--- config.mk ---
export PLATFORM = asap7
export DESIGN_NAME = mem_port_arbiter
export DESIGN_NICKNAME = d
export VERILOG_FILES = /design/src/rtl/mem_port_arbiter_pkg.sv /design/src/rtl/mem_port_arbiter.sv
export SDC_FILE = /design/constraint.sdc
export NUM_CORES = 1
export LEC_CHECK = 0
export BUFFER_PORTS_ARGS = -buffer_cell BUFx2_ASAP7_75t_R
export CORE_UTILIZATION = 50
export CORNER = WC
export CTS_CLUSTER_SIZE = 16
export DETAILED_ROUTE_END_ITERATION = 8
export PLACE_DENSITY_LB_ADDON = 0.05
export SLEW_MARGIN = 20
export SYNTH_ARGS = -nofsm -noshare
export SYNTH_HDL_FRONTEND = slang
export SYNTH_SLANG_ARGS = --single-unit
--- constraint.sdc ---
# times in ps, capacitances in fF
create_clock -name clk -period 700 [get_ports clk]
set_clock_uncertainty 10 [all_clocks]
set_input_delay 175 -clock clk [delete_from_list [all_inputs] [get_ports clk]]
set_output_delay 175 -clock clk [all_outputs]
set_load 1 [all_outputs]
--- src/rtl/mem_port_arbiter_pkg.sv ---
// mem_port_arbiter_pkg
// Shared definitions for the IF/MEM memory port arbiter.
//   WordSize    : machine word width (data and address), matches WORD_SIZE.
//   arb_state_e : arbiter FSM state encoding.
package mem_port_arbiter_pkg;

  localparam int unsigned WordSize = 16;

  typedef enum logic [1:0] {
    StIdle  = 2'd0,
    StIBusy = 2'd1,
    StDBusy = 2'd2
  } arb_state_e;

endpackage

--- src/rtl/mem_port_arbiter.sv ---
// mem_port_arbiter
// Shares one single-port, variable-latency memory between instruction fetch
// (IF) and data access (MEM stage). A grant latches the winner's request
// into the mem_* registers, which are held until mem_ack. Data has priority
// unless D_STREAK_MAX data grants have been made back-to-back while a fetch
// was waiting, in which case the fetch is forced through.
// Ports:
//   clk, reset_n                 : clock, asynchronous active-low reset
//   i_req/i_addr/i_cancel        : fetch request, PC, fetch redirect
//   i_ready/i_rdata              : fetch completion and instruction
//   d_req/d_we/d_addr/d_wdata    : data request (load/store)
//   d_ready/d_rdata              : data completion and load data
//   mem_req/mem_we/mem_addr/mem_wdata/mem_ack/mem_rdata : memory interface
//   stall_if, stall_mem          : stalls for the hazard logic
module mem_port_arbiter
  import mem_port_arbiter_pkg::*;
#(
  parameter int unsigned WORD         = WordSize,
  parameter int unsigned D_STREAK_MAX = 4,
  parameter int unsigned STREAK_W     = 3
) (
  input  logic            clk,
  input  logic            reset_n,
  input  logic            i_req,
  input  logic [WORD-1:0] i_addr,
  input  logic            i_cancel,
  output logic            i_ready,
  output logic [WORD-1:0] i_rdata,
  input  logic            d_req,
  input  logic            d_we,
  input  logic [WORD-1:0] d_addr,
  input  logic [WORD-1:0] d_wdata,
  output logic            d_ready,
  output logic [WORD-1:0] d_rdata,
  output logic            mem_req,
  output logic            mem_we,
  output logic [WORD-1:0] mem_addr,
  output logic [WORD-1:0] mem_wdata,
  input  logic            mem_ack,
  input  logic [WORD-1:0] mem_rdata,
  output logic            stall_if,
  output logic            stall_mem
);

  arb_state_e          state_q, state_d;
  logic                cancel_q, cancel_d;
  logic [STREAK_W-1:0] streak_q;

  logic fetch_ok;
  logic at_limit;
  logic grant_d;
  logic grant_i;
  logic busy_ack;

  // A fetch being redirected this cycle is not eligible for a grant.
  assign fetch_ok = i_req & ~i_cancel;
  assign at_limit = (streak_q == STREAK_W'(D_STREAK_MAX));
  assign grant_d  = (state_q == StIdle) & d_req & ~(fetch_ok & at_limit);
  assign grant_i  = (state_q == StIdle) & ~grant_d & fetch_ok;
  assign busy_ack = (state_q != StIdle) & mem_ack;

  // State register
  always_ff @(posedge clk or negedge reset_n) begin
    if (!reset_n) begin
      state_q <= StIdle;
    end else begin
      state_q <= state_d;
    end
  end

  // Next-state logic; no grant at the ack edge, so transactions are
  // separated by at least one idle cycle.
  always_comb begin
    state_d = state_q;
    unique case (state_q)
      StIdle: begin
        if (grant_d) begin
          state_d = StDBusy;
        end else if (grant_i) begin
          state_d = StIBusy;
        end
      end
      StIBusy, StDBusy: begin
        if (mem_ack) begin
          state_d = StIdle;
        end
      end
      default: state_d = StIdle;
    endcase
  end

  // Completion and stall outputs
  always_comb begin
    i_ready   = (state_q == StIBusy) & mem_ack & ~cancel_q & ~i_cancel;
    d_ready   = (state_q == StDBusy) & mem_ack;
    i_rdata   = mem_rdata;
    d_rdata   = mem_rdata;
    stall_if  = i_req & ~i_ready;
    stall_mem = d_req & ~d_ready;
  end

  // A cancelled fetch still runs to completion on memory; the flag only
  // masks its i_ready and is dropped when the transaction ends.
  always_comb begin
    cancel_d = cancel_q;
    if (busy_ack) begin
      cancel_d = 1'b0;
    end else if ((state_q == StIBusy) && i_cancel) begin
      cancel_d = 1'b1;
    end
  end

  // Memory request registers and starvation streak counter
  always_ff @(posedge clk or negedge reset_n) begin
    if (!reset_n) begin
      cancel_q  <= 1'b0;
      streak_q  <= '0;
      mem_req   <= 1'b0;
      mem_we    <= 1'b0;
      mem_addr  <= '0;
      mem_wdata <= '0;
    end else begin
      cancel_q <= cancel_d;
      if (grant_d) begin
        mem_req   <= 1'b1;
        mem_we    <= d_we;
        mem_addr  <= d_addr;
        mem_wdata <= d_wdata;
        // Count only data grants that bypassed a waiting fetch.
        if (!fetch_ok) begin
          streak_q <= '0;
        end else if (!at_limit) begin
          streak_q <= streak_q + STREAK_W'(1);
        end
      end else if (grant_i) begin
        mem_req   <= 1'b1;
        mem_we    <= 1'b0;
        mem_addr  <= i_addr;
        mem_wdata <= '0;
        streak_q  <= '0;
      end else if (busy_ack) begin
        mem_req <= 1'b0;
      end
    end
  end

endmodule

--- asap7_excerpts/config.mk ---
# Excerpt of asap7/config.mk
# A value set with ?= is a default, which the design's own settings replace.
export DONT_USE_CELLS          = *x1p*_ASAP7* *xp*_ASAP7*
export DONT_USE_CELLS          += SDF* ICG*
export MIN_ROUTING_LAYER       ?= M2
export MIN_CLK_ROUTING_LAYER   ?= M4
export MAX_ROUTING_LAYER       ?= M7
--- asap7_excerpts/tech.lef ---
# Excerpt of asap7/lef/asap7_tech_1x_201209.lef
LAYER M1
  TYPE ROUTING ;
  DIRECTION VERTICAL ;
  PITCH 0.036 ;
  WIDTH 0.018 ;
END M1
LAYER M2
  TYPE ROUTING ;
  DIRECTION HORIZONTAL ;
  WIDTH 0.018 ;
  PITCH 0.045 0.036 ;
END M2
LAYER M3
  TYPE ROUTING ;
  DIRECTION VERTICAL ;
  PITCH 0.036 ;
  WIDTH 0.018 ;
END M3
LAYER M4
  TYPE ROUTING ;
  DIRECTION HORIZONTAL ;
  PITCH 0.048 ;
  WIDTH 0.024 ;
END M4
LAYER M5
  TYPE ROUTING ;
  DIRECTION VERTICAL ;
  PITCH 0.048 ;
  WIDTH 0.024 ;
END M5
LAYER M6
  TYPE ROUTING ;
  DIRECTION HORIZONTAL ;
  PITCH 0.064 ;
  WIDTH 0.032 ;
END M6
LAYER M7
  TYPE ROUTING ;
  DIRECTION VERTICAL ;
  PITCH 0.064 ;
  WIDTH 0.032 ;
  TYPE ROUTING ;
  DIRECTION VERTICAL ;
END M7
# Excerpt of asap7/lef/asap7sc7p5t_28_R_1x_220121a.lef
SITE asap7sc7p5t
  CLASS CORE ;
  SIZE 0.054 BY 0.270 ;
END asap7sc7p5t
--- asap7_excerpts/setRC.tcl ---
# Excerpt of asap7/setRC.tcl
# kohm/um and fF/um, for estimates until the routed wires are extracted.
set_layer_rc -layer M2 -resistance 4.62311E-02 -capacitance 1.84542E-01
set_layer_rc -layer M3 -resistance 3.63251E-02 -capacitance 1.53955E-01
set_layer_rc -layer M4 -resistance 2.03083E-02 -capacitance 1.89434E-01
set_layer_rc -layer M5 -resistance 1.93005E-02 -capacitance 1.71593E-01
set_layer_rc -layer M6 -resistance 1.18619E-02 -capacitance 1.76146E-01
set_layer_rc -layer M7 -resistance 1.25311E-02 -capacitance 1.47030E-01
set_wire_rc -signal -resistance 3.23151E-02 -capacitance 1.73323E-01
set_wire_rc -clock -resistance 5.13971E-02 -capacitance 1.44549E-01
--- asap7_excerpts/cells.lib ---
/* Excerpt of the cell library that the flow read, with its values unchanged. It holds, for a
   selection of cell families, the type with the most total area after synthesis of run 1. Some
   cells of the worst setup path after layout of run 1 are included. Delay tables are given for some
   arcs of that path. Further tables are examples, with their first few index points only. Units and
   nominal conditions, the same in each file, are given once. Other cells, attributes and tables are
   omitted. */
/* asap7/lib/NLDM/asap7sc7p5t_AO_RVT_SS_nldm_211120.lib.gz */
library (asap7sc7p5t_AO_RVT_SS_nldm_211120) {
  delay_model : table_lookup;
  capacitive_load_unit (1,ff);
  leakage_power_unit : "1pW";
  time_unit : "1ps";
  voltage_unit : "1V";
  input_threshold_pct_fall : 50;
  input_threshold_pct_rise : 50;
  nom_temperature : 100;
  nom_voltage : 0.63;
  output_threshold_pct_fall : 50;
  output_threshold_pct_rise : 50;
  slew_lower_threshold_pct_fall : 10;
  slew_lower_threshold_pct_rise : 10;
  slew_upper_threshold_pct_fall : 90;
  slew_upper_threshold_pct_rise : 90;
  operating_conditions (PVT_0P63V_100C) {
    process : 1;
    temperature : 100;
    voltage : 0.63;
  }
  cell (AOI221x1_ASAP7_75t_R) {
    area : 0.20412;
    leakage_power () {
      value : 1776.63;
    }
    pin (Y) {
      direction : output;
      function : "(!A1 * !B1 * !C) + (!A1 * !B2 * !C) + (!A2 * !B1 * !C) + (!A2 * !B2 * !C)";
    }
    pin (A1) {
      direction : input;
      capacitance : 0.820883;
    }
    pin (A2) {
      direction : input;
      capacitance : 0.775728;
    }
    pin (B1) {
      direction : input;
      capacitance : 0.822134;
    }
    pin (B2) {
      direction : input;
      capacitance : 0.782233;
    }
    pin (C) {
      direction : input;
      capacitance : 0.816621;
    }
  }
}
/* asap7/lib/NLDM/asap7sc7p5t_INVBUF_RVT_SS_nldm_220122.lib.gz */
library (asap7sc7p5t_INVBUF_RVT_SS_nldm_211120) {
  lu_table_template (delay_template_7x7_x1) {
    variable_1 : input_net_transition;
    variable_2 : total_output_net_capacitance;
  }
  cell (BUFx2_ASAP7_75t_R) {
    area : 0.0729;
    leakage_power () {
      value : 1885.9;
    }
    pin (Y) {
      direction : output;
      function : "A";
      timing () {
        related_pin : "A";
        timing_sense : positive_unate;
        timing_type : combinational;
        cell_fall (delay_template_7x7_x1) {
          index_1 ("5, 10, 20, 40, 80, 160, 320");
          index_2 ("1.44, 2.88, 5.76, 11.52, 23.04, 46.08, 92.16");
          values ( \
            "27.6902, 32.3373, 40.2369, 54.6986, 82.7959, 138.678, 250.223", \
            "29.3422, 33.9744, 41.8852, 56.3616, 84.4575, 140.361, 251.908", \
            "32.9584, 37.607, 45.5072, 60.0092, 88.1342, 144.035, 255.588", \
            "39.9892, 44.6455, 52.5143, 66.8659, 94.9252, 150.788, 262.339", \
            "51.0861, 56.051, 64.2226, 78.8034, 106.827, 162.144, 273.686", \
            "65.5947, 71.0918, 79.6918, 94.6481, 122.853, 178.479, 288.892", \
            "84.2326, 90.3932, 99.7744, 115.247, 143.56, 199.475, 310.949" \
          );
        }
      }
    }
    pin (A) {
      direction : input;
      capacitance : 0.5065;
    }
  }
  cell (INVx1_ASAP7_75t_R) {
    area : 0.04374;
    leakage_power () {
      value : 707.158;
    }
    pin (Y) {
      direction : output;
      function : "!A";
    }
    pin (A) {
      direction : input;
      capacitance : 0.578766;
    }
  }
}
/* asap7/lib/NLDM/asap7sc7p5t_SEQ_RVT_SS_nldm_220123.lib */
library (asap7sc7p5t_SEQ_RVT_SS_nldm_220123) {
  power_lut_template (passive_power_template_7x1) {
    variable_1 : input_transition_time;
  }
  cell (DFFASRHQNx1_ASAP7_75t_R) {
    area : 0.37908;
    leakage_power () {
      value : 4004.39;
    }
    pin (QN) {
      direction : output;
      function : "IQN";
    }
    pin (CLK) {
      direction : input;
      capacitance : 0.433982;
      internal_power () {
        when : "(!D * !RESETN * !SETN * !QN)";
        rise_power (passive_power_template_7x1) {
          index_1 ("5, 10, 20");
          values ( \
            "0.212268, 0.210696, 0.208206" \
          );
        }
      }
    }
    pin (D) {
      direction : input;
      capacitance : 0.527811;
    }
    pin (RESETN) {
      direction : input;
      capacitance : 0.704025;
    }
    pin (SETN) {
      direction : input;
      capacitance : 1.02641;
    }
    ff (IQN,IQNN) {
      clear : "!SETN";
      clocked_on : "CLK";
      next_state : "!D";
      preset : "!RESETN";
    }
  }
}
/* asap7/lib/NLDM/asap7sc7p5t_SIMPLE_RVT_SS_nldm_211120.lib.gz */
library (asap7sc7p5t_SIMPLE_RVT_SS_nldm_211120) {
  lu_table_template (delay_template_7x7_x1) {
    variable_1 : input_net_transition;
    variable_2 : total_output_net_capacitance;
  }
  cell (AND5x1_ASAP7_75t_R) {
    area : 0.11664;
    pin (Y) {
      direction : output;
      function : "(A * B * C * D * E)";
      timing () {
        related_pin : "A";
        timing_sense : positive_unate;
        timing_type : combinational;
        cell_rise (delay_template_7x7_x1) {
          index_1 ("5, 10, 20, 40, 80, 160, 320");
          index_2 ("5.76, 11.52, 23.04, 46.08, 92.16, 184.32, 368.64");
          values ( \
            "84.2674, 122.048, 195.987, 343.292, 637.623, 1226.16, 2403.26", \
            "85.2722, 123.07, 196.967, 344.279, 638.637, 1227.22, 2404.28", \
            "87.4629, 125.267, 199.185, 346.488, 640.855, 1229.38, 2406.51", \
            "92.9698, 130.766, 204.685, 351.999, 646.333, 1234.93, 2411.97", \
            "103.052, 140.857, 214.813, 362.128, 656.462, 1245.23, 2422.16", \
            "117.388, 156.116, 230.314, 377.585, 671.954, 1260.45, 2437.55", \
            "138.902, 177.246, 252.105, 399.992, 694.49, 1282.96, 2460.06" \
          );
        }
      }
    }
    pin (A) {
      direction : input;
      capacitance : 0.481024;
    }
    pin (B) {
      direction : input;
      capacitance : 0.433086;
    }
    pin (C) {
      direction : input;
      capacitance : 0.431762;
    }
    pin (D) {
      direction : input;
      capacitance : 0.431474;
    }
    pin (E) {
      direction : input;
      capacitance : 0.469494;
    }
  }
  cell (NOR2x1_ASAP7_75t_R) {
    area : 0.08748;
    pin (Y) {
      direction : output;
      function : "(!A * !B)";
      timing () {
        related_pin : "B";
        timing_sense : negative_unate;
        timing_type : combinational;
        cell_fall (delay_template_7x7_x1) {
          index_1 ("5, 10, 20, 40, 80, 160, 320");
          index_2 ("0.72, 1.44, 2.88, 5.76, 11.52, 23.04, 46.08");
          values ( \
            "10.1934, 13.9223, 20.9734, 34.9962, 62.8774, 118.555, 229.875", \
            "11.8605, 15.5936, 22.746, 36.7519, 64.6009, 120.45, 231.687", \
            "15.4593, 19.281, 26.4083, 40.5106, 68.3756, 124.102, 235.211", \
            "20.5977, 25.8017, 33.9297, 48.0459, 75.9674, 131.651, 242.712", \
            "27.8939, 35.2207, 46.3748, 63.4005, 91.3216, 146.939, 257.706", \
            "38.4387, 48.4326, 64.1508, 87.6635, 122.453, 178.686, 287.481", \
            "53.7454, 67.3051, 89.0294, 120.683, 169.392, 239.551, 352.34" \
          );
        }
      }
    }
    pin (A) {
      direction : input;
      capacitance : 0.940205;
    }
    pin (B) {
      direction : input;
      capacitance : 0.955654;
    }
  }
}
Word level (Yosys, flattened, before mapping)
Cells that the tools add are included.
W data, S select, Z words.

storage, ports and cells
  input port bits = 71
  ROM bits = 0
  word-level logic and storage cells = 61
  bits in registers = 40
  memories = 0
  memory bits (writable) = 0
  latch bits = 0

cells by class
  add/sub/neg operators = 1
  multiplexer cells = 19
  reduce and logical (&&, ||, !) cells = 9
  shift operators = 0
  equality and inequality tests = 6
  bitwise logic cells = 19
  div/mod/pow operators = 0
  $lt $le $gt $ge = 0
  multiply operators = 0

operators by type and width
  operator               number
  $mux W16               4
  $and A1 B1 Y1          13
  $mux W3                4
  $mux W1                7
  $mux W2                3
  $ne A3 B3 Y1 const B   2
  $not A1 Y1             6
  $reduce_bool A2 Y1     3
  $pmux W2 S2            1
  $reduce_and A2 Y1      2
  $add A3 B1 Y3 const B  1
  $eq A3 B3 Y1 const B   1
  $reduce_bool A3 Y1     1
  $eq A2 B1 Y1 const B   1
  $eq A2 B2 Y1 const B   1
  $logic_not A2 Y1       1
  $ne A2 B2 Y1 const B   1
  $reduce_or A2 Y1       1
  $logic_and A1 B1 Y1    1

Depth between registers and ports, before layout
Gate-level depths: netlist of run 1.

  depth in word-level cells = 11
  mapped depth = 7
  gate-level depth less buffers = 4

Least setup slack after synthesis of run 1
Ideal clock, no wire load.

  path type = input -> output
  start point = input i_cancel
  end point = output stall_if
  path slack = 225.7 ps
  path buffers = 0
  arrival = 289.3 ps
  data required time = 515.0 ps
  stages on the path = 3
  cells stage by stage = INVx1 AND5x1 NOR2x1

between the ends
  cells in the longest elaborated chain, start to end = 4

ends and longest elaborated chain
  element             RTL line                RTL
  start: declaration  mem_port_arbiter.sv:26  input logic i_cancel,
  $not A1 Y1          mem_port_arbiter.sv:94  i_ready = (state_q == StIBusy) & mem_ack & ~cancel_q & ~i_cancel;
  $and A1 B1 Y1       mem_port_arbiter.sv:94
  net i_ready         mem_port_arbiter.sv:27  output logic i_ready,
  $not A1 Y1          mem_port_arbiter.sv:98  stall_if = i_req & ~i_ready;
  $and A1 B1 Y1       mem_port_arbiter.sv:98
  end: declaration    mem_port_arbiter.sv:41  output logic stall_if,

The timed path passes the listed nets, and every way through them passes these cells.

Worst setup path in the final report of run 1
  start point = register state_q[0]
  end point = output stall_if

between the ends
  cells in the longest elaborated chain, start to end = 6

ends and longest elaborated chain
  element                      RTL line                RTL
  start: declaration           mem_port_arbiter.sv:45  arb_state_e state_q, state_d;
  start signal: assignment     mem_port_arbiter.sv:65  state_q <= StIdle;
  start signal: assignment     mem_port_arbiter.sv:67  state_q <= state_d;
  $eq A2 B1 Y1                 mem_port_arbiter.sv:94
  $and A1 B1 Y1 (3 in series)  mem_port_arbiter.sv:94
  $not A1 Y1                   mem_port_arbiter.sv:98
  $and A1 B1 Y1                mem_port_arbiter.sv:98

Every way passes these cells.

The excerpt's cells in the synthesized netlist of run 1
cells by type
  library cell                   number  area (sq um)
  DFFASRHQNx1                    40      15.163
  BUFx2                          62      4.520
  AOI221x1                       16      3.266
  INVx1                          74      3.237
  NOR2x1                         5       0.437
  AND5x1                         3       0.350
  types not in the excerpt (21)  82      8.719
  total                          282     35.692

Cell delays on the worst setup path of the routed design of run 1
With extracted wires. A load is pins plus wire; the timer also models wire resistance, so a delay can differ from the table's value at that load.

start of the path
  path type = register -> output
  launch clock arrival = 78.7 ps

arcs
  library cell  pins       transitions   wire delay to the input (ps)  input slew (ps)  fanout  load capacitance (fF)  cell delay (ps)  arrival at the output (ps)
  DFFASRHQNx1   CLK -> QN  rise -> fall  0.0                           56.4             8       6.34                   144.1            222.8
  INVx1         A -> Y     fall -> rise  1.5                           95.3             1       0.61                   26.8             251.1
  AND5x1        A -> Y     rise -> rise  0.0                           32.7             2       1.75                   64.6             315.7
  NOR2x1        B -> Y     rise -> fall  0.2                           39.8             1       0.63                   19.9             335.8
  BUFx2         A -> Y     fall -> fall  0.1                           17.8             1       1.15                   31.2             367.1

end of the path
  arrival = 367.2 ps
  data required time = 515.0 ps
  path slack = 147.8 ps

==> qor.txt, run 1 <==
==========================================================================
Result of the run                                             complete, no violations
Worst voltage drop across the vdd grid                            1.638 mV
Number of maximum-capacitance violations                                 0
Relative slew margins                                               27.92%
First-pass detailed-route iteration total                                4
Register bit count reported by yosys                                    40
Routability congestion estimate from global placement               0.5182
Cell depth of the worst min-delay path                                   1
Setup violations, final                                                  0
Leakage component of the power                                   0.3346 uW
Number of global-route vias before repair                             2538
Sum of net half-perimeters after detailed placement               523.9 um
Hold bufs inserted after CTS                                             0
Number of nets in the layout                                           425
M3 wire length                                                      313 um
Post-synth ARST share                                               100.0%
Critical Path Max Stage Delay                                       144 ps
CP Data Arrival Time                                                367 ps
Top cell types by occurrence after synthesis                  74 x INVx1_ASAP7_75t_R, 62 x BUFx2_ASAP7_75t_R, 40 x DFFASRHQNx1_ASAP7_75t_R
Global-route wire length before repair                            1.150 mm
M4 wire length                                                       80 um
Count of final hold-check violations                                     0
Most instantiated library cell after synthesis                INVx1_ASAP7_75t_R
Final Worst Setup Slack                                           147.8 ps
Number of nets with antenna violations after routing                     0
Warning count from the yosys run                                         1
Largest net degree at the start of global routing                       37
GRT overflow                                                             0
Fraction of layout instances using a drive strength above 1         31.27%
Reg clk slew, reported paths                                         56 ps
CP Cell Sequence                                              INVx1 -> AND5x1 -> NOR2x1 -> BUFx2
CP Class                                                      flop to output port
I/O Pins                                                               141
Synthesized area                                                 35.69 um2
Total clock buffers created by CTS                                       5
Deepest clock path buffer count                                          2
Relative area change from synthesis to final layout                 16.13%
Setup bufs post-CTS                                                      0
Setup repair after global routing missed its margin                  false
Post-CTS resize count                                                    0
Maximum achievable frequency                                      1811 MHz
TritonCTS clock tree                                                  done
Worst skew pair latency                                              79 ps
Vias/cell                                                            6.472
H-tree levels                                                            2
Max Transition Viols Final                                               0
Final clock period utilization by the worst path                    78.89%
Die height                                                        10.45 um
Ratio of total power to cell area                              5972 nW/um2
Number of distinct library cells after synthesis                        27
Data required time of the worst path                                515 ps
Startpoint type of the worst setup path                               flop
Prevailing post-synth register cell                           DFFASRHQNx1_ASAP7_75t_R
Root cell of the clock tree                                   BUFx2_ASAP7_75t_R
Mapped Avg Cell Area                                            0.1266 um2
Via count                                                             2686
Layout fillers                                                         431
Antenna Cells                                                            0
Pre-CTS WS                                                        149.1 ps
Yosys top cell by area                                        DFFASRHQNx1_ASAP7_75t_R
Overall die area                                                 109.2 um2
Post-synthesis sequential area ratio                                42.48%
Total Wirelength                                                    721 um
Final routed wire length divided by cell count                    1.737 um
FF-to-FF path depth                                                      3
Clock Sinks                                                             40
Floorplan row count                                                     30
Worst Hold Class                                              flop to flop
Slowest library cell on the worst path                        DFFASRHQNx1_ASAP7_75t_R
Total negative slack for setup checks                                 0 ps
Routed length on M2                                                 260 um
Horizontal die dimension                                          10.45 um
Top cells by area, synth                                      DFFASRHQNx1_ASAP7_75t_R 42%, BUFx2_ASAP7_75t_R 13%, AOI221x1_ASAP7_75t_R 9.2%
Overall power consumption                                         247.5 uW
Maximum net fanout on the critical path                                  8
Aggregate global-route resource usage                               8.048%
Initial drt markers                                                     50
Cells after Synth                                                      282
Kind of end point of the critical path                         output port
Worst-Margin Slew                                                 230.6 ps
Core Footprint                                                   67.80 um2
Port bufs                                                               92
Starting Density                                                    52.65%
Shortest period the worst path allows                             552.2 ps
Area fraction of the dominant cell type after synthesis             42.48%
Post-route DRC                                                           0
==========================================================================
-- cell usage in the layout (no fill, tap or decap), drive strengths merged, types with 2 or more instances in the layout --
cell type | synthesis | final
NAND3 | 2 | 2
AND4 | 16 | 16
AND5 | 3 | 3
AND3 | 18 | 18
BUF | 70 | 103
AO32 | 18 | 18
AOI221 | 16 | 16
OR3 | 2 | 2
NOR2 | 5 | 5
NAND2 | 2 | 2
OAI21 | 2 | 2
INV | 75 | 76
DFFASRHQN | 40 | 40
TIEHI | 1 | 40
OR4 | 3 | 3
AO21 | 3 | 3
-- worst max-delay path, delay by kind of cell, from the launching register on --
kind	cells	cell delay (ps)
buf+inv	2	58
flops	1	144
simple gates	2	84
-- layout make-up --
type | instances | area (um2) | share of cell area [%]
clock inverter | 1 | 0.07290 | 0.1759
inverter | 75 | 3.295 | 7.949
tie | 40 | 1.750 | 4.221
tap | 60 | 1.750 | 4.221
multi-input combinational | 96 | 11.71 | 28.24
clock buffer | 7 | 0.7144 | 1.724
sequential | 40 | 15.16 | 36.58
timing repair buffer | 96 | 6.998 | 16.88
-- path summary, 6_finish.rpt --
kind                             from            end  slack (ps)
max                        state_q[0]       stall_if         148
min in group asynchronous     reset_n  mem_wdata[14]         100
min                          cancel_q       cancel_q          72
max in group asynchronous     reset_n   mem_wdata[8]         430
max reg2reg                state_q[0]    streak_q[1]         164
min reg2reg                  cancel_q       cancel_q          72
-- sequential cells by signal (all words and copies together), names as in the netlist --
signal     count
state_q        2
mem_req        1
mem_addr      16
mem_we         1
mem_wdata     16
streak_q       3
cancel_q       1
-- power breakdown --
group	switching (uW)	total (uW)	internal, uW
registers	16.1	104	87.9
clock network	16.9	30.6	13.7
logic	59.2	113	53.5
-- metrics by stage --
stage / utilization (%) / cell area, um2 / hold WS, ps / cells
floorplan: - / 37.40 / 67.40 / 321
global placement: 59.98 / 40.66 / 70.41 / 407
detailed placement: 59.98 / 40.66 / 74.68 / 407
CTS: 61.14 / 41.45 / 73.16 / 415
global route: 61.14 / 41.45 / 75.91 / 415
finish: 61.14 / 41.45 / 71.60 / 415
-- cell families (layout without fill, tap and decap cells) --
logic type	after synthesis	count (layout)	share of synthesized area, %
and+or+nand+nor	53	53	14.83
AOI/OAI and AO/OA	43	43	17.97
buffers and inverters	145	179	24.59
DFF	40	40	42.48
other	1	40	0.1225
-- metal layers --
layer / vias to the layer above / global-route usage, % / part of all wire [%]
M1: 988 / - / -
M2: 1393 / 18.47 / 36
M3: 209 / 13.89 / 43
M4: 96 / 2.828 / 11
M5: 0 / 4.887 / 9.4
M6: 0 / 0 / 0
M7: - / 0 / 0
No activity file was read; power rests on OpenSTA's default activity.
==> run 2, diff against run 1 <==
- CORE_UTILIZATION: 50 -> 48
- clock period: 700 -> 570 ps (I/O delays scaled with it)
==> run 2 against run 1 <==
Setup slack lost 100 ps. Sequential power up 23%. Worst hold slack got worse by 7.9 ps. Critical path type unchanged.
==> qor.txt, run 2 (synthesis gave the netlist of run 1 again) <==
==========================================================================
Result of the run                                             complete, no violations
Overall die area                                                 112.8 um2   +3.4%
Post-CTS resize count                                                    0   unchanged
Die height                                                        10.62 um   +1.7%
Placed cell count                                                      410   +0.74%
Worst skew pair latency                                              81 ps   +2 ps
Maximum achievable frequency                                      1911 MHz
Clock Sinks                                                             40   unchanged
Kind of end point of the critical path                         output port
Shortest period the worst path allows                             523.4 ps
Horizontal die dimension                                          10.62 um   +1.7%
Total negative slack for setup checks                                 0 ps   unchanged
Final routed wire length divided by cell count                    1.730 um   -0.44%
Reg-to-reg critical path startpoint                             state_q[0]
Starting Density                                                    49.67%   -3.0 points
Total Wirelength                                                    723 um   +0.28%
Hold bufs inserted after CTS                                             0   unchanged
Number of global-route vias before repair                             2529   -0.35%
Setup violations, final                                                  0   unchanged
H-tree levels                                                            2   unchanged
Post-route DRC                                                           0   unchanged
Routed length on M2                                                 270 um   +3.8%
Vias/cell                                                            6.385   -1.3%
Most common cell after layout, fill and taps aside            BUFx2_ASAP7_75t_R
FF-to-FF path depth                                                      3   unchanged
Startpoint type of the worst setup path                               flop
Largest registers in the final layout                         mem_addr x16, mem_wdata x16, streak_q x3
Number of nets with antenna violations after routing                     0   unchanged
Data required time of the worst path                                418 ps   -98 ps
Relative area change from synthesis to final layout                 16.42%
CP top delay family                                             flip-flops
CP Cell Sequence                                              INVx1 -> AND5x1 -> NOR2x1 -> BUFx2
Leakage component of the power                                   0.3358 uW   +0.37%
Relative slew margins                                               31.51%   +3.6 points
I/O Pins                                                               141   unchanged
Combined flip-flop and latch cell area                           15.16 um2   unchanged
Sum of net half-perimeters after detailed placement               513.7 um   -1.9%
Worst voltage drop across the vdd grid                            1.920 mV   +17%
Critical path buffers and inverters                                      2   unchanged
First-pass detailed-route iteration total                                4   unchanged
Setup bufs post-CTS                                                      0   unchanged
Ratio of total power to cell area                              7310 nW/um2   +22%
Most frequent cells in the layout                             100 x BUFx2_ASAP7_75t_R, 74 x INVx1_ASAP7_75t_R, 40 x DFFASRHQNx1_ASAP7_75t_R, 40 x TIEHIx1_ASAP7_75t_R
Reg clk slew, reported paths                                         60 ps   +3 ps
Slowest library cell on the worst path                        DFFASRHQNx1_ASAP7_75t_R
Number of maximum-capacitance violations                                 0   unchanged
Routability congestion estimate from global placement               0.5172   -0.19%
Number of nets in the layout                                           426   +0.24%
Max Transition Viols Final                                               0   unchanged
CP Data Arrival Time                                                371 ps   +4 ps
Port bufs                                                               92   unchanged
Setup repair after global routing missed its margin                  false
M3 wire length                                                      319 um   +1.9%
Initial drt markers                                                     62   +24%
Deepest clock path buffer count                                          2   unchanged
Total clock buffers created by CTS                                       5   unchanged
Fraction of layout instances using a drive strength above 1         31.46%   +0.19 points
GRT overflow                                                             0   unchanged
Maximum net fanout on the critical path                                  8   unchanged
Largest net degree at the start of global routing                       37   unchanged
Slack of the worst reg-to-reg path                                  102 ps   -63 ps
Final core utilization                                              57.82%   -3.3 points
CP Class                                                      flop to output port
Floorplan row count                                                     31   +3.3%
Worst Hold Class                                              input port to asynchronous set/reset pin
Area occupied by multi-input gates                               11.71 um2   unchanged
Aggregate global-route resource usage                               7.916%   -0.13 points
Via count                                                             2669   -0.63%
M4 wire length                                                       73 um   -8.8%
Worst-Margin Slew                                                 219.2 ps   -11.48 ps
Layout fillers                                                         443   +2.8%
Core Footprint                                                   71.86 um2   +6.0%
Layout Cells excl Fill                                                 418   +0.72%
Antenna Cells                                                            0   unchanged
Root cell of the clock tree                                   BUFx2_ASAP7_75t_R
TritonCTS clock tree                                                  done
Critical Path Max Stage Delay                                       145 ps   about the same
R2R Path End                                                   streak_q[1]
Global-route wire length before repair                            1.138 mm   -1.0%
Count of final hold-check violations                                     0   unchanged
Final clock period utilization by the worst path                    91.82%
==========================================================================
run 2: worst max-delay path by stage:
| stage | depth (start not counted) | endpoint | start |
|---|---|---|---|
| after floorplan | 5 | streak_q[1] | d_req |
| after global placement | 4 | streak_q[1] | d_req |
| after detailed placement | 4 | streak_q[1] | d_req |
| after CTS | 4 | stall_if | state_q[0] |
| after global routing | 4 | stall_if | state_q[0] |
| final | 4 | stall_if | state_q[0] |
run 2: where the power goes:
part | leakage, uW | switching (uW) | internal, uW
Combinational | 0.231 | 73.0 | 66.1
Clock | 0.0114 | 22.6 | 14.2
Sequential | 0.0933 | 19.6 | 108
run 2: through the flow:
| step | power [uW] | setup WS (ps) | hold slack (ps) | instance area, um2 |
|---|---|---|---|---|
| 6_report | 303.8 | 46.62 | 63.68 | 41.55 |
| 4_1_cts | 305.6 | 44.38 | 63.58 | 41.55 |
| 2_1_floorplan | 247.2 | 142.9 | 67.40 | 37.40 |
| 5_1_grt | 317.2 | 27.78 | 60.10 | 41.55 |
| 3_3_place_gp | 268.8 | 67.47 | 70.80 | 40.82 |
| 3_5_place_dp | 269.6 | 66.59 | 70.89 | 40.82 |
run 2: area by class of cell:
cell class	instances	share of cell area [%]
Sequential cell	40	36.49
Tap cell	62	4.351
Multi-Input combinational cell	96	28.18
Clock buffer	6	1.368
Inverter	75	7.930
Clock inverter	2	0.3860
Tie cell	40	4.211
Timing Repair Buffer	97	17.09
run 2: metal layers:
| layer | vias up | global-route usage [%] | share of wire, % |
|---|---|---|---|
| M1 | 990 | - | - |
| M3 | 183 | 14.45 | 44 |
| M2 | 1386 | 17.42 | 37 |
| M4 | 107 | 3.084 | 10 |
| M6 | 0 | 0.05800 | 0 |
| M7 | - | 0 | 0 |
| M5 | 3 | 4.153 | 8.2 |
==> run 3, diff against run 2 <==
- SLEW_MARGIN: 20 -> 25
- clock period: 570 -> 490 ps (I/O delays scaled with it)
==> run 3 against run 2 <==
First-iteration DRC count decreased by 47%. Utilization increased by 0.59 points. Worst hold slack got worse by 19 ps. Register-to-register slack got worse by 34 ps. Critical endpoint is now stall_mem. Via count increased by 1.2%. Sequential share of layout area decreased by 0.37 points. Final cell count increased by 1.2%. Largest cell class unchanged.
==> qor.txt, run 3 (synthesis gave the netlist of run 1 again) <==
==========================================================================
Slowest library cell on the worst path                        DFFASRHQNx1_ASAP7_75t_R
Critical Path Most Common Cell                                BUFx2_ASAP7_75t_R
CP Class                                                      flop to output port
Worst-Margin Slew                                                 156.3 ps   -62.89 ps
Total negative slack for setup checks                                 0 ps   unchanged
Reg clk slew, reported paths                                         58 ps   -2 ps
Layout Cells excl Fill                                                 423   +1.2%
Die height                                                        10.62 um   unchanged
Combinational power share                                            47.4%   +1.5 points
Switching fraction of total power                                   37.53%   -0.39 points
Kind of end point of the critical path                         output port
Core Footprint                                                   71.86 um2   unchanged
H-tree levels                                                            2   unchanged
Area occupied by multi-input gates                               11.71 um2   unchanged
Starting Density                                                    49.67%   unchanged
Initial drt markers                                                     33   -47%
Worst Hold Class                                              input port to asynchronous set/reset pin
M2 usage                                                            17.62%   +0.20 points
CP Cell Sequence                                              BUFx2 -> AND3x1 -> NOR2x1 -> BUFx2
Worst voltage drop across the vdd grid                            2.240 mV   +17%
Number of global-route vias before repair                             2595   +2.6%
Maximum net fanout on the critical path                                  6   -2
Relative slew margins                                               51.16%   +20 points
Sequential fraction of design power                                  41.3%   -0.7 points
Global routing M4 resource utilization                              3.556%   +0.47 points
Relative area change from synthesis to final layout                 17.61%
Result of the run                                             complete, no violations
Worst Hold Margin                                                 44.43 ps   -19.25 ps
M3 routing resource usage after global routing                      14.31%   -0.14 points
GRT overflow                                                             0   unchanged
Antenna Cells                                                            0   unchanged
Maximum achievable frequency                                      2115 MHz
Number of nets in the layout                                           431   +1.2%
Aggregate global-route resource usage                               7.999%   +0.083 points
Post-CTS resize count                                                    0   unchanged
Fraction of layout instances using a drive strength above 1         32.41%   +0.95 points
Placed cell count                                                      414   +0.98%
Floorplan row count                                                     31   unchanged
Root cell of the clock tree                                   BUFx2_ASAP7_75t_R
Combined flip-flop and latch cell area                           15.16 um2   unchanged
Final Worst Setup Slack                                           17.11 ps   -29.51 ps
Clock Sinks                                                             40   unchanged
Critical Path Max Stage Delay                                       106 ps   -39 ps
Sum of net half-perimeters after detailed placement                 535 um   +4.1%
Deepest clock path buffer count                                          2   unchanged
Internal Pwr Total                                                221.0 uW   +17%
Overall die area                                                 112.8 um2   unchanged
Setup violations, final                                                  0   unchanged
Port bufs                                                               92   unchanged
Hold bufs inserted after CTS                                             0   unchanged
Most frequent cells in the layout                             104 x BUFx2_ASAP7_75t_R, 74 x INVx1_ASAP7_75t_R, 40 x DFFASRHQNx1_ASAP7_75t_R, 40 x TIEHIx1_ASAP7_75t_R
Ratio of total power to cell area                              8442 nW/um2   +15%
Setup repair after global routing missed its margin                  false
Post-route DRC                                                           0   unchanged
Vias/cell                                                            6.385   about the same
Total Wirelength                                                    736 um   +1.8%
CP Data Arrival Time                                                340 ps   -30 ps
Most common cell after layout, fill and taps aside            BUFx2_ASAP7_75t_R
Grt peak-use layer                                                      M2
Routability congestion estimate from global placement               0.5160   -0.23%
I/O Pins                                                               141   unchanged
P_sw                                                              133.0 uW   +15%
Worst skew pair latency                                              80 ps   -2 ps
First-pass detailed-route iteration total                                3   -1
Total clock buffers created by CTS                                       5   unchanged
Number of maximum-capacitance violations                                 0   unchanged
Max Transition Viols Final                                               0   unchanged
Data required time of the worst path                                358 ps   -60 ps
Leakage component of the power                                   0.3425 uW   +2.0%
Area of placed instances                                         41.20 um2   +0.93%
Final clock period utilization by the worst path                    96.51%
Final design instance area without fill                          41.98 um2   +1.0%
Share of total power in the clock network                            11.3%   -0.8 points
Layout fillers                                                         440   -0.68%
Global-route wire length before repair                            1.162 mm   +2.1%
Number of nets with antenna violations after routing                     0   unchanged
Largest net degree at the start of global routing                       37   unchanged
TritonCTS clock tree                                                  done
Shortest period the worst path allows                             472.9 ps
Horizontal die dimension                                          10.62 um   unchanged
Count of final hold-check violations                                     0   unchanged
CP top delay family                                             flip-flops
Critical path buffers and inverters                                      2   unchanged
Final routed wire length divided by cell count                    1.740 um   +0.59%
Startpoint type of the worst setup path                               flop
Largest registers in the final layout                         mem_addr x16, mem_wdata x16, streak_q x3
Via count                                                             2701   +1.2%
Setup bufs post-CTS                                                      0   unchanged
Pre-CTS WS                                                        45.48 ps   -21.12 ps
==========================================================================
-- run 3: changes by cell type in the layout (fill, tap and decap cells not counted), sizes merged --
cell  previous run  this run
INV             77        76
BUF            103       109
-- run 3: area by class of cell --
cell class | count | share of cell area [%]
Clock buffer | 7 | 1.459
Clock inverter | 1 | 0.2084
Inverter | 75 | 7.850
Multi-Input combinational cell | 96 | 27.89
Sequential cell | 40 | 36.12
Tap cell | 62 | 4.307
Tie cell | 40 | 4.168
Timing Repair Buffer | 102 | 17.99
-- run 3: final timing paths --
check,from,end,slack [ps],cells past startpoint
worst min register to register,cancel_q,cancel_q,71,1
min in group clk,d_wdata[10],mem_wdata[10],55,2
worst min-delay path,reset_n,mem_wdata[0],44,1
worst max register to register,streak_q[1],mem_addr[2],67,5
max in group asynchronous,reset_n,mem_addr[1],290,2
worst max-delay path,state_q[0],stall_mem,17,4
-- run 3: layer usage --
layer,vias up,wire length (um)
M7,-,0
M6,0,0
M5,3,57
M4,106,82
M3,186,325
M2,1406,271
M1,1000,-
-- run 3: through the flow --
step / utilization (%) / total power (uW)
CTS: 58.31 / 355.7
global placement: 57.33 / 315.8
finish: 58.41 / 354.4
global route: 58.41 / 370.1
detailed placement: 57.33 / 316.1
floorplan: - / 287.6
-- run 3: power groups by stage --
stage                     sequential [uW]  combinational (uW)  clock [uW]
after floorplan                       145                 143           0
after global placement                150                 166           0
after detailed placement              149                 167           0
after CTS                             147                 167        41.3
after global routing                  148                 178        43.2
final                                 146                 168        40.2
